===== config.mk =====
export PLATFORM = ihp-sg13g2
export DESIGN_NAME = fu_issue_ctrl
export DESIGN_NICKNAME = d
export VERILOG_FILES = /design/src/rtl/fu_issue_ctrl_pkg.sv /design/src/rtl/fu_issue_ctrl_result_fifo.sv /design/src/rtl/fu_issue_ctrl.sv
export SDC_FILE = /design/constraint.sdc
export NUM_CORES = 1
export LEC_CHECK = 0
export BUFFER_PORTS_ARGS = -buffer_cell sg13g2_buf_2
export CAP_MARGIN = 25
export CORE_ASPECT_RATIO = 2
export CORE_UTILIZATION = 45
export DETAILED_ROUTE_END_ITERATION = 12
export PLACE_DENSITY = 0.77
export SETUP_SLACK_MARGIN = 0.4
export SYNTH_ARGS = -nofsm -noshare
export SYNTH_HDL_FRONTEND = slang
export SYNTH_HIERARCHICAL = 1
export SYNTH_SLANG_ARGS = --single-unit

===== constraint.sdc =====
create_clock -name clk -period 2.3 [get_ports clk]
set_clock_uncertainty 0.1 [all_clocks]
set_input_delay 0.46 -clock clk [delete_from_list [all_inputs] [get_ports clk]]
set_output_delay 0.46 -clock clk [all_outputs]
set_load 0.1 [all_outputs]

===== src/rtl/fu_issue_ctrl_pkg.sv =====
// Shared definitions for the FU issue controller: FSM states and default widths/latencies.
package fu_issue_ctrl_pkg;

   typedef enum logic [1:0] {
      ST_IDLE  = 2'd0,
      ST_ISSUE = 2'd1,
      ST_WAIT  = 2'd2
   } fu_state_t;

   localparam int unsigned DATA_W     = 32;
   localparam int unsigned TAG_W_DEF  = 5;
   localparam int unsigned FU_MUL_LAT = 7;

endpackage


===== src/rtl/fu_issue_ctrl_result_fifo.sv =====
// fu_result_fifo: DEPTH-entry result queue with synchronous clear (clear beats push/pop).
module fu_result_fifo #(
   parameter int unsigned DEPTH = 2,
   parameter int unsigned W     = 37
) (
   input  logic                   clk,
   input  logic                   rstn,
   input  logic                   clear,
   input  logic                   push,
   input  logic                   pop,
   input  logic [W-1:0]           din,
   output logic [$clog2(DEPTH):0] count,
   output logic [W-1:0]           head,
   output logic                   valid
);

   localparam int unsigned PW = $clog2(DEPTH);
   localparam int unsigned CW = PW + 1;

   logic [W-1:0]  mem [DEPTH];
   logic [PW-1:0] wr_ptr;
   logic [PW-1:0] rd_ptr;
   logic          do_push;
   logic          do_pop;

   assign valid   = (count != '0);
   assign head    = mem[rd_ptr];
   assign do_pop  = pop & valid;
   assign do_push = push & ((count < CW'(DEPTH)) | do_pop);

   // DEPTH is a power of two, so pointer wrap is the natural binary rollover
   always_ff @(posedge clk or negedge rstn) begin
      if (!rstn) begin
         wr_ptr <= '0;
         rd_ptr <= '0;
         count  <= '0;
         for (int unsigned i = 0; i < DEPTH; i++) begin
            mem[i] <= '0;
         end
      end else if (clear) begin
         wr_ptr <= '0;
         rd_ptr <= '0;
         count  <= '0;
      end else begin
         if (do_push) begin
            mem[wr_ptr] <= din;
            wr_ptr      <= wr_ptr + PW'(1);
         end
         if (do_pop) begin
            rd_ptr <= rd_ptr + PW'(1);
         end
         count <= count + CW'(do_push) - CW'(do_pop);
      end
   end

endmodule


===== src/rtl/fu_issue_ctrl.sv =====
// fu_issue_ctrl: initiator side of a multi-cycle FU EN/finish handshake, one op in flight,
// results queued in fu_result_fifo toward writeback.
module fu_issue_ctrl
   import fu_issue_ctrl_pkg::*;
#(
   parameter int unsigned FU_LAT  = FU_MUL_LAT,
   parameter int unsigned DEPTH   = 2,
   parameter int unsigned TAG_W   = TAG_W_DEF,
   parameter int unsigned TIMEOUT = 64
) (
   input  logic              clk,
   input  logic              rstn,
   input  logic              req_valid,
   output logic              req_ready,
   input  logic [DATA_W-1:0] req_a,
   input  logic [DATA_W-1:0] req_b,
   input  logic [TAG_W-1:0]  req_tag,
   input  logic              flush,
   output logic              fu_en,
   output logic [DATA_W-1:0] fu_a,
   output logic [DATA_W-1:0] fu_b,
   input  logic [DATA_W-1:0] fu_res,
   input  logic              fu_finish,
   output logic              wb_valid,
   input  logic              wb_ready,
   output logic [DATA_W-1:0] wb_data,
   output logic [TAG_W-1:0]  wb_tag,
   output logic              err_timeout
);

   localparam int unsigned CW  = $clog2(DEPTH) + 1;
   localparam int unsigned TCW = $clog2(TIMEOUT + 1);
   localparam int unsigned RW  = DATA_W + TAG_W;

   if ((TIMEOUT <= FU_LAT) || (DEPTH < 2) || ((DEPTH & (DEPTH - 1)) != 0)) begin : g_param_check
      $error("fu_issue_ctrl: illegal parameter combination");
   end

   fu_state_t        state;
   fu_state_t        state_nxt;
   logic [TCW-1:0]   wait_cnt;
   logic [TCW-1:0]   wait_cnt_nxt;
   logic             drop;
   logic             drop_nxt;
   logic             push;
   logic             timeout_hit;
   logic             fire;
   logic [TAG_W-1:0] tag_q;
   logic [CW-1:0]    fifo_count;
   logic [RW-1:0]    fifo_head;

   assign req_ready = (state == ST_IDLE) & ~flush & (fifo_count < CW'(DEPTH));
   assign fire      = req_valid & req_ready;

   // drop marks an in-flight op whose result must be thrown away; it is cleared
   // whenever WAIT is left so it never leaks into the next op
   always_comb begin
      state_nxt    = state;
      wait_cnt_nxt = wait_cnt;
      drop_nxt     = drop;
      push         = 1'b0;
      timeout_hit  = 1'b0;
      unique case (state)
         ST_IDLE: begin
            if (fire) state_nxt = ST_ISSUE;
         end
         ST_ISSUE: begin
            state_nxt    = ST_WAIT;
            wait_cnt_nxt = '0;
            if (flush) drop_nxt = 1'b1;
         end
         ST_WAIT: begin
            if (fu_finish) begin
               push      = ~drop & ~flush;
               drop_nxt  = 1'b0;
               state_nxt = ST_IDLE;
            end else if (wait_cnt == TCW'(TIMEOUT - 1)) begin
               timeout_hit  = 1'b1;
               drop_nxt     = 1'b0;
               wait_cnt_nxt = '0;
               state_nxt    = ST_IDLE;
            end else begin
               wait_cnt_nxt = wait_cnt + TCW'(1);
               if (flush) drop_nxt = 1'b1;
            end
         end
         default: state_nxt = ST_IDLE;
      endcase
   end

   always_ff @(posedge clk or negedge rstn) begin
      if (!rstn) begin
         state       <= ST_IDLE;
         wait_cnt    <= '0;
         drop        <= 1'b0;
         err_timeout <= 1'b0;
         tag_q       <= '0;
         fu_en       <= 1'b0;
         fu_a        <= '0;
         fu_b        <= '0;
      end else begin
         state       <= state_nxt;
         wait_cnt    <= wait_cnt_nxt;
         drop        <= drop_nxt;
         err_timeout <= err_timeout | timeout_hit;
         fu_en       <= fire;
         if (fire) begin
            tag_q <= req_tag;
            fu_a  <= req_a;
            fu_b  <= req_b;
         end
      end
   end

   fu_result_fifo #(
      .DEPTH (DEPTH),
      .W     (RW)
   ) u_fifo (
      .clk   (clk),
      .rstn  (rstn),
      .clear (flush),
      .push  (push),
      .pop   (wb_ready),
      .din   ({fu_res, tag_q}),
      .count (fifo_count),
      .head  (fifo_head),
      .valid (wb_valid)
   );

   assign wb_data = fifo_head[RW-1:TAG_W];
   assign wb_tag  = fifo_head[TAG_W-1:0];

endmodule


==> results.toml, run 1 <==
[route]
drt_iter0_drc = 179
wire_per_inst_um = 32.38
vias_per_cell = 5.974
drtAntennaViolNets = 0
vias = 4439
dr.pass1.iters = 4
drc = 0
drt-total-wl_um = 24060

[power_and_ir_drop]
p_total_mw = 11.02
powerDensity_nw_per_um2 = 696.5
power_leakage_nw = 872.0
ir_drop_mv = 5.447

[timing]
fin_crit_sh_pct = 76.45
rsz0062_at_grt = "no"
setup_slack_ps = 541.6
maxSlewHeadroom_pct = 84.88
setup_viol = 0
hold_ws_ps = 168.7
drv_fanout = 1
fmax_ghz = 0.5687
finalSetupTns_ps = 0
slew_violations = 0
period_minus_slack_ps = 1758
hold_viol_final = 0
tightest_slew_ps = 379.2

[synthesis]
syn_inst = 442
synth_area_um2 = 12600
ys_warn_count = 4
yosys.area.top_type = "dfrbpq_1"
yosysSeqAreaShare_pct = 61.84
synth_nets = 549
synth_area_leaders = "dfrbpq_1 62%, mux2_1 27%, buf_16 4.7%, and2_1 0.79%, buf_8 0.75%"
ys_ff_latch = 159
synth_largest_type_area_fraction_pct = 61.84
syn-mean-instance-area_um2 = 28.50
synth_cell_types = 29

[floorplanning]
n_tap_cell = 0
die_y_um = 271.6
die_area_um2 = 41640
rows = 62
start_util_pct = 45.70
core_um2 = 27560
io_pins = 212
die_w_um = 153.3

[setup_path]
path_max_fanout = 8
r2r_slack_ps = 650
path_class = "register to output pin"
cp-start-kind = "register"
crit_arrival_ps = 1200
crit_required_ps = 1740
critPathCaptureType = "output pin"

[cts]
clockRootBuffer = "buf_8"
h-tree-depth = 5
cts_tree = "done"
cts_sinks = 159
clockBufferDepth = 3
path_clk_slew_ps = 20
cts_inserted_buffers = 49
clk_latency_ps = 360

[place]
place_ws_ps = 233.4
hpwlAfterDp_um = 19070
port-buffer-count = 211
finalWeightedCongestion = 0.5945

[grt]
antenna_found_initial = 0
grt_overflow = 0
grt_pass1_vias = 4991
grt_max_degree = 17
grt_usage_pct = 7.890
grt_pass1_wl_um = 36580

[layout]
syn_to_final_growth_pct = 25.63
nets = 851
antenna_cells = 0
fill_cells = 1338
drive_above_1_share_pct = 37.69

[hold_path]
min_path_type = "input port to register"

[flow_run]
maxCapViolCount = 0

[outcome]
outcome = "finished, violations left"
violations = "max-fanout violations"
## where the power goes
| group | internal [mW] | switching, mW |
|---|---|---|
| logic | 0.820 | 2.41 |
| clock network | 2.06 | 0.890 |
| registers | 4.60 | 0.235 |
## cell usage after synthesis
| master | number |
|---|---|
| dfrbpq_1 | 159 |
| mux2_1 | 184 |
| a221oi_1 | 1 |
| and4_1 | 1 |
| buf_2 | 3 |
| inv_1 | 8 |
| buf_8 | 4 |
| inv_4 | 1 |
| a22oi_1 | 4 |
| a21o_1 | 2 |
| nand2b_1 | 4 |
| buf_16 | 13 |
| nor2b_1 | 5 |
| and2_1 | 11 |
| nor4_2 | 2 |
| a21oi_1 | 3 |
| nor3_1 | 2 |
| or4_1 | 1 |
| or2_1 | 2 |
| nand3_1 | 5 |
| buf_1 | 2 |
| and3_1 | 2 |
| o21ai_1 | 10 |
| nor2_1 | 4 |
| xor2_1 | 1 |
| nand3b_1 | 1 |
| nand4_1 | 3 |
| nand2_1 | 3 |
| buf_4 | 1 |
## cell usage in the layout, fill, tap and decap left out
cell,count
a21o_1,2
a21oi_1,3
a221oi_1,1
a22oi_1,4
and2_1,11
and3_1,2
and4_1,1
buf_1,47
buf_16,16
buf_2,220
buf_4,5
buf_8,35
dfrbpq_1,158
dfrbpq_2,1
inv_1,9
inv_4,1
mux2_1,184
nand2_1,3
nand2b_1,4
nand3_1,5
nand3b_1,1
nand4_1,3
nor2_1,4
nor2b_1,5
nor3_1,2
nor4_2,2
o21ai_1,10
or2_1,2
or4_1,1
xor2_1,1
## layout make-up
class                      instances  area [um2]  area share, %
sequential                       159        7791          49.24
clock buffer                      49        1504          9.506
multi-input combinational        251        4012          25.35
timing repair buffer             274        2457          15.53
inverter                           9       54.43         0.3440
clock inverter                     1       5.443        0.03440
## stage by stage
step	area, um2	instances	util [%]
after floorplan	12600	442	-
final	15820	743	57.41
after global placement	14290	693	51.84
after detailed placement	14290	693	51.84
after global routing	15820	743	57.41
after CTS	15810	743	57.35
## path summary, 6_finish.rpt
check                                          start                          to  depth (start not counted)
max                        u_fifo/rd_ptr$_DFFE_PN0P_                  wb_data[1]                          3
min                                        req_b[19]        fu_b[19]$_DFFE_PN0P_                          2
max reg2reg                         drop$_DFFE_PN0P_  u_fifo/mem[72]$_DFFE_PN0P_                          7
min reg2reg                    err_timeout$_DFF_PN0_       err_timeout$_DFF_PN0_                          1
max in group asynchronous                       rstn        fu_a[19]$_DFFE_PN0P_                          4
min in group asynchronous                       rstn  u_fifo/mem[54]$_DFFE_PN0P_                          1
## logic make-up (layout without fill, tap and decap cells)
| logic type | after synthesis | in the layout | synth area share, % |
|---|---|---|---|
| buffers and inverters | 32 | 333 | 6.309 |
| XOR/XNOR | 1 | 1 | 0.1152 |
| multiplexers | 184 | 184 | 26.51 |
| flip-flops | 159 | 159 | 61.84 |
| AO/OA/AOI/OAI | 20 | 20 | 1.598 |
| AND/OR/NAND/NOR | 46 | 46 | 3.630 |
## critical path, cell delays in order, from the launching register on
cell      delay [ps]
dfrbpq_2         250
buf_4            170
mux2_1           200
buf_2            210
## routing by layer
metal	part of all wire, %	routed length, um	GRT usage [%]	vias to the layer above
Metal5	0	0	0	-
Metal4	1.4	329	0.1321	0
Metal3	45	10750	12.01	59
Metal2	54	12980	20.45	2064
Metal1	-	-	-	2316
## sequential cells by signal, indices dropped and copies added (netlist names)
| register | count |
|---|---|
| u_fifo/mem | 74 |
| fu_a | 32 |
| fu_b | 32 |
| wait_cnt | 7 |
| tag_q | 5 |
| state | 2 |
| u_fifo/count | 2 |
| drop | 1 |
| err_timeout | 1 |
| fu_en | 1 |
| u_fifo/rd_ptr | 1 |
| u_fifo/wr_ptr | 1 |
## what timing repair did
item	CTS	global route
resized for setup	4	4
hold buffers	0	0
pin swaps	0	0
setup buffers	0	0
setup endpoints to repair	30	16
Note: power is estimated with default switching activity, not from simulation.
==> run 2, diff against run 1 <==
clock period = 1.8 ns   (was 2.3 ns; I/O delays follow)
==> run 2 against run 1 <==
  * Flip-flop and latch count unchanged
  * Clock-buffer cell count unchanged
  * Highest routed layer unchanged
  * Critical path type unchanged
  * Sequential share of layout area down 3.2 points
  * Combinational power up 47%
  * Clock power up 29%
  * The flow still finishes with violations (max-fanout violations)
  * Critical endpoint is now wb_data[29]
  * Die area unchanged
==> results.toml, run 2 (same netlist as run 1, synthesis figures left out) <==
[outcome]
outcome = "finished, violations left"
violations = "max-fanout violations"

[cts]
cts_inserted_buffers = 49
clk_latency_ps = 370
cts_tree = "done"
path_clk_slew_ps = 30
clockBufferDepth = 3
postCtsHoldBufs = 0
clockRootBuffer = "buf_8"
h-tree-depth = 5
cts_sinks = 159

[power_and_ir_drop]
ir_drop_mv = 12.53
p_sw_mw = 4.655
power_leakage_nw = 839.7
p_total_mw = 14.74
clkPwrFrac_pct = 25.9
swShare_pct = 31.59
internal_power_mw = 10.08
pwr-share-seq_pct = 42.0
combPwrFrac_pct = 32.1
powerDensity_nw_per_um2 = 870.2

[place]
finalWeightedCongestion = 0.6064
port-buffer-count = 211
hpwlAfterDp_um = 19080
place_ws_ps = 144.8

[layout]
nets = 885
final_cell_mix = "194 x buf_2, 183 x mux2_1, 154 x dfrbpq_1"
syn_to_final_growth_pct = 34.47
layout_commonest_cell = "buf_2"
antenna_cells = 0
finish.utilization_pct = 61.45
drive_above_1_share_pct = 40.41
regMostFlops = "u_fifo/mem"
largest_reg_flops = 74
largestRegisters = "u_fifo/mem x74, fu_a x32, fu_b x32"

[grt]
antenna_found_initial = 0
grt_overflow = 0
grt.busiest_layer = "Metal2"
grt_max_degree = 17
use_metal4_pct = 0
grt_pass1_wl_um = 37700
grt_usage_pct = 8.067
use_metal3_pct = 12.87
grt_pass1_vias = 5167
metal2_usage_pct = 20.26

[flow_run]
maxCapViolCount = 0

[setup_path]
cp-start-kind = "register"
critical-path-top-delay-family = "buffers and inverters"
critPathCaptureType = "output pin"
path_max_fanout = 8
crit_arrival_ps = 1060
slowest_delay_ps = 210
critPathSlowestCell = "dfrbpq_2"
crit_required_ps = 1340
cp_num_buf_inv = 3
cp_cell_sequence = "buf_16 > buf_4 > mux2_1 > buf_8"
path_class = "register to output pin"

[route]
dr.pass1.iters = 4
drc = 0
drt_iter0_drc = 219
wire_per_inst_um = 32.16
metal2_length_um = 13450
drt-total-wl_um = 24990
vias = 4506
routed-wl-metal4_um = 176
vias_per_cell = 5.799
metal3WireLength_um = 11360
drtAntennaViolNets = 0

[floorplanning]
die_y_um = 271.6
n_tap_cell = 0
core_um2 = 27560
io_pins = 212
die_area_um2 = 41640
start_util_pct = 45.70
rows = 62
die_w_um = 153.3

[timing]
drv_fanout = 1
tightest_slew_ps = 252.7
maxSlewHeadroom_pct = 89.92
setup_slack_ps = 275.8
setup_viol = 0
hold_viol_final = 0
period_minus_slack_ps = 1524
rsz0062_at_grt = "yes"
fmax_ghz = 0.6561
fin_crit_sh_pct = 84.68
slew_violations = 0
finalSetupTns_ps = 0

[hold_path]
min_path_type = "input port to register"
run 2: changes by cell type in the layout (fill, tap and decap cells not counted), moves of 3 or more:
cell / delta
buf_16: +3
dfrbpq_2: +4
buf_8: +47
dfrbpq_1: -4
buf_1: +9
buf_2: -26
run 2: power by group through the flow:
stage | sequential [mW] | combinational [mW] | clock [mW]
after floorplan | 7.45 | 2.02 | 0
after global placement | 6.19 | 4.12 | 0
after detailed placement | 6.21 | 4.16 | 0
after CTS | 6.19 | 4.73 | 3.86
after global routing | 6.25 | 4.89 | 4.02
final | 6.19 | 4.74 | 3.81
run 2: final timing paths:
kind,slack [ps],depth (start not counted),startpoint,endpoint
max,280,4,u_fifo/rd_ptr$_DFFE_PN0P_,wb_data[29]
min,70,2,req_valid,state[0]$_DFFE_PN0P_
max reg2reg,310,14,state[1]$_DFFE_PN0P_,state[0]$_DFFE_PN0P_
min reg2reg,180,1,err_timeout$_DFF_PN0_,err_timeout$_DFF_PN0_
max in group asynchronous,890,4,rstn,fu_a[18]$_DFFE_PN0P_
min in group asynchronous,300,2,rstn,fu_a[10]$_DFFE_PN0P_
run 2: area by class of cell:
| type | count | area (um2) |
|---|---|---|
| repair buffers | 308 | 3545 |
| clock buffers | 49 | 1504 |
| fillers | 1256 | 10620 |
| multi-input cells | 251 | 4030 |
| inverters | 9 | 54.43 |
| flip-flops and latches | 159 | 7798 |
| clock inverters | 1 | 5.443 |
run 2: repair_timing:
action,CTS,global route
endpoints found under the setup margin,104,136
pin swaps,1,5
setup buffers,14,11
endpoints found under the hold margin,0,0
gates resized for setup,101,16
run 2: metrics by stage:
stage,area (um2),std cells,hold WS [ps]
global route,16940,777,46.74
finish,16940,777,66.34
CTS,16730,766,54.78
global placement,14450,702,178.0
detailed placement,14450,702,178.8
floorplan,12600,442,161.7
run 2: metal layers:
metal	up-vias	share of wire [%]
Metal1	2382	-
Metal2	2078	54
Metal3	46	45
Metal4	0	0.70
Metal5	-	0
==> run 3, diff against run 2 <==
ABC_AREA = 1   (was unset)
clock period = 1.6 ns   (was 1.8 ns; I/O delays follow)
==> run 3 against run 2 <==
  * The run still ends with max-fanout violations unresolved
  * Highest routed layer is now Metal5
  * Critical path type unchanged
  * Critical path depth unchanged
  * First-iteration DRC count grew 61%
  * Critical endpoint is now wb_data[12]
  * Combinational power increased by 38%
  * Final cell count rose by 20%
  * Register-to-register slack worse by 100 ps
  * Synthesized cell count rose by 27%
  * Flip-flop and latch count did not move
  * Die area shrank 0.32%
  * Sequential power rose by 15%
  * Clock-buffer cell count unchanged
  * Clock power is 13% higher
==> results.toml, run 3 <==
[setup_path]
worstRegToRegCells = 10
path_max_fanout = 8
path_class = "register to output pin"
cp.depth = 4
cp_cell_sequence = "buf_1 > buf_8 > mux2_2 > buf_16"
cp_num_buf_inv = 3
worst_r2r_endpoint = "u_fifo/mem[63]$_DFFE_PN0P_"
critical-path-top-delay-family = "buffers and inverters"
worstSetupEndpoint = "wb_data[12]"
r2r_slack_ps = 210
crit_start = "u_fifo/rd_ptr$_DFFE_PN0P_"
timing.rr.start = "state[1]$_DFFE_PN0P_"
crit_required_ps = 1180
crit_arrival_ps = 1170
slowest_delay_ps = 280
critPathSlowestCell = "dfrbpq_2"
critPathCaptureType = "output pin"
cp-start-kind = "register"

[place]
finalWeightedCongestion = 0.6010
place_ws_ps = 45.58
hpwlAfterDp_um = 19350
port-buffer-count = 211

[layout]
layout_commonest_cell = "dfrbpq_1"
final_cell_mix = "154 x dfrbpq_1, 113 x buf_8, 113 x buf_2"
largest_reg_flops = 74
syn_to_final_growth_pct = 62.95
nets = 1044
antenna_cells = 0
regMostFlops = "u_fifo/mem"
finish.utilization_pct = 74.18
drive_above_1_share_pct = 46.15
largestRegisters = "u_fifo/mem x74, fu_a x32, fu_b x32"

[power_and_ir_drop]
powerDensity_nw_per_um2 = 875.6
p_total_mw = 17.90
ir_drop_mv = 10.59
power_leakage_nw = 730.5

[route]
drt_iter0_drc = 352
vias = 5438
drc = 0
vias_per_cell = 5.810
drtAntennaViolNets = 0
drt-total-wl_um = 31620
dr.pass1.iters = 4
wire_per_inst_um = 33.78

[synthesis]
yosysSeqAreaShare_pct = 62.08
yosys.area.top_type = "dfrbpq_1"
syn_inst = 562
synth_largest_type_area_fraction_pct = 62.08
synth_area_leaders = "dfrbpq_1 62%, mux2_1 15%, o21ai_1 5.6%, nand2_1 5.3%, buf_16 4.3%"
synth.top_cells.by_count = "159 x dfrbpq_1, 105 x mux2_1, 91 x nand2_1, 77 x o21ai_1, 52 x inv_1"
synth_nets = 669
ys_warn_count = 4
syn-mean-instance-area_um2 = 22.32
synth_ff_type = "dfrbpq_1"
ys_ff_latch = 159
synth_most_common_cell = "dfrbpq_1"
synth_area_um2 = 12550
synth_cell_types = 24

[cts]
cts_tree = "done"
cts_sinks = 159
cts_inserted_buffers = 49
postCtsHoldBufs = 0
clockBufferDepth = 3
path_clk_slew_ps = 20
clockRootBuffer = "buf_8"
clk_latency_ps = 370
h-tree-depth = 5

[timing]
tightest_slew_ps = 243.5
slew_violations = 0
hold_viol_final = 0
setup_slack_ps = 6.235
fin_crit_sh_pct = 99.61
setup_viol = 0
rsz0062_at_grt = "yes"
maxSlewHeadroom_pct = 90.29
drv_fanout = 1
period_minus_slack_ps = 1594
fmax_ghz = 0.6274

[outcome]
violations = "max-fanout violations"
outcome = "finished, violations left"

[floorplanning]
start_util_pct = 45.52
die_y_um = 271.1
rows = 62
n_tap_cell = 0
die_w_um = 153.1
die_area_um2 = 41500
io_pins = 212
core_um2 = 27560

[grt]
grt_pass1_vias = 5796
grt_usage_pct = 9.174
grt_max_degree = 17
grt_pass1_wl_um = 42290
grt_overflow = 0
antenna_found_initial = 0

[flow_run]
maxCapViolCount = 0

[hold_path]
min_path_type = "input port to register"
run 3: cell types whose count changed in the layout (fill, tap and decap cells not counted), sizes merged, moves of 2 or more:
cell,change
nand4,-3
and2,-11
a21o,-2
o21ai,+67
nor4,-2
and3,-2
nor2,+16
nand2,+92
inv,+46
nand2b,-3
mux2,-78
nor3,+3
a22oi,-4
buf,+45
run 3: what timing repair did:
item                                   4_1_cts  5_1_grt
cloned                                       0        0
setup buffers                               33       23
endpoints found under the hold margin        0        0
pin swaps                                   30       31
setup endpoints to repair                  203      220
resized for setup                          252      114
run 3: power breakdown:
group / total (mW) / switching, mW / internal, mW
logic: 6.53 / 3.82 / 2.70
registers: 7.09 / 0.463 / 6.63
clock network: 4.29 / 1.32 / 2.96
total: 17.9 / 5.61 / 12.3
run 3: logic make-up after synthesis:
| family | Yosys count | synth area share (%) |
|---|---|---|
| DFF | 159 | 62.08 |
| and+or+nand+nor | 133 | 8.272 |
| muxes | 106 | 15.34 |
| buffers and inverters | 84 | 8.518 |
| AOI/OAI and AO/OA | 80 | 5.785 |
run 3: worst min-delay path by stage:
stage | from | endpoint | slack (ps) | cells after the start
global placement | wait_cnt[6]$_DFFE_PN0P_ | wait_cnt[6]$_DFFE_PN0P_ | 180 | 2
finish | fu_res[0] | u_fifo/mem[42]$_DFFE_PN0P_ | 50 | 3
global route | req_b[21] | fu_b[21]$_DFFE_PN0P_ | 10 | 2
detailed placement | wait_cnt[6]$_DFFE_PN0P_ | wait_cnt[6]$_DFFE_PN0P_ | 180 | 2
CTS | fu_res[0] | u_fifo/mem[42]$_DFFE_PN0P_ | 20 | 3
floorplan | wait_cnt[6]$_DFFE_PN0P_ | wait_cnt[6]$_DFFE_PN0P_ | 150 | 2
run 3: metal layers:
metal	vias to the layer above	GRT usage (%)	wire length, um
Metal3	104	14.21	13310
Metal2	2569	23.46	17750
Metal4	6	0.1547	549
Metal5	-	0	12
Metal1	2759	-	-
run 3: cell type report:
cell class              count  area, um2
clock inverters             1      5.443
multi-input cells         319       3883
flip-flops and latches    159       7798
clock buffers              49       1504
fillers                   944       7116
repair buffers            353       6935
inverters                  55      319.3
run 3: worst min-delay path: cells and delay by family:
| kind | cells | cell delay (ps) |
|---|---|---|
| buffers and inverters | 2 | 100 |
| AOI/OAI and AO/OA | 1 | 60 |
run 3: per-stage QoR:
stage	hold slack, ps	cells	instance area, um2	setup TNS (ps)
after floorplan	154.0	562	12690	0
after global placement	175.8	829	15220	0
after detailed placement	178.7	830	15230	0
after CTS	20.88	913	19310	-43.39
after global routing	11.82	936	20440	-1506
final	45.59	936	20440	0
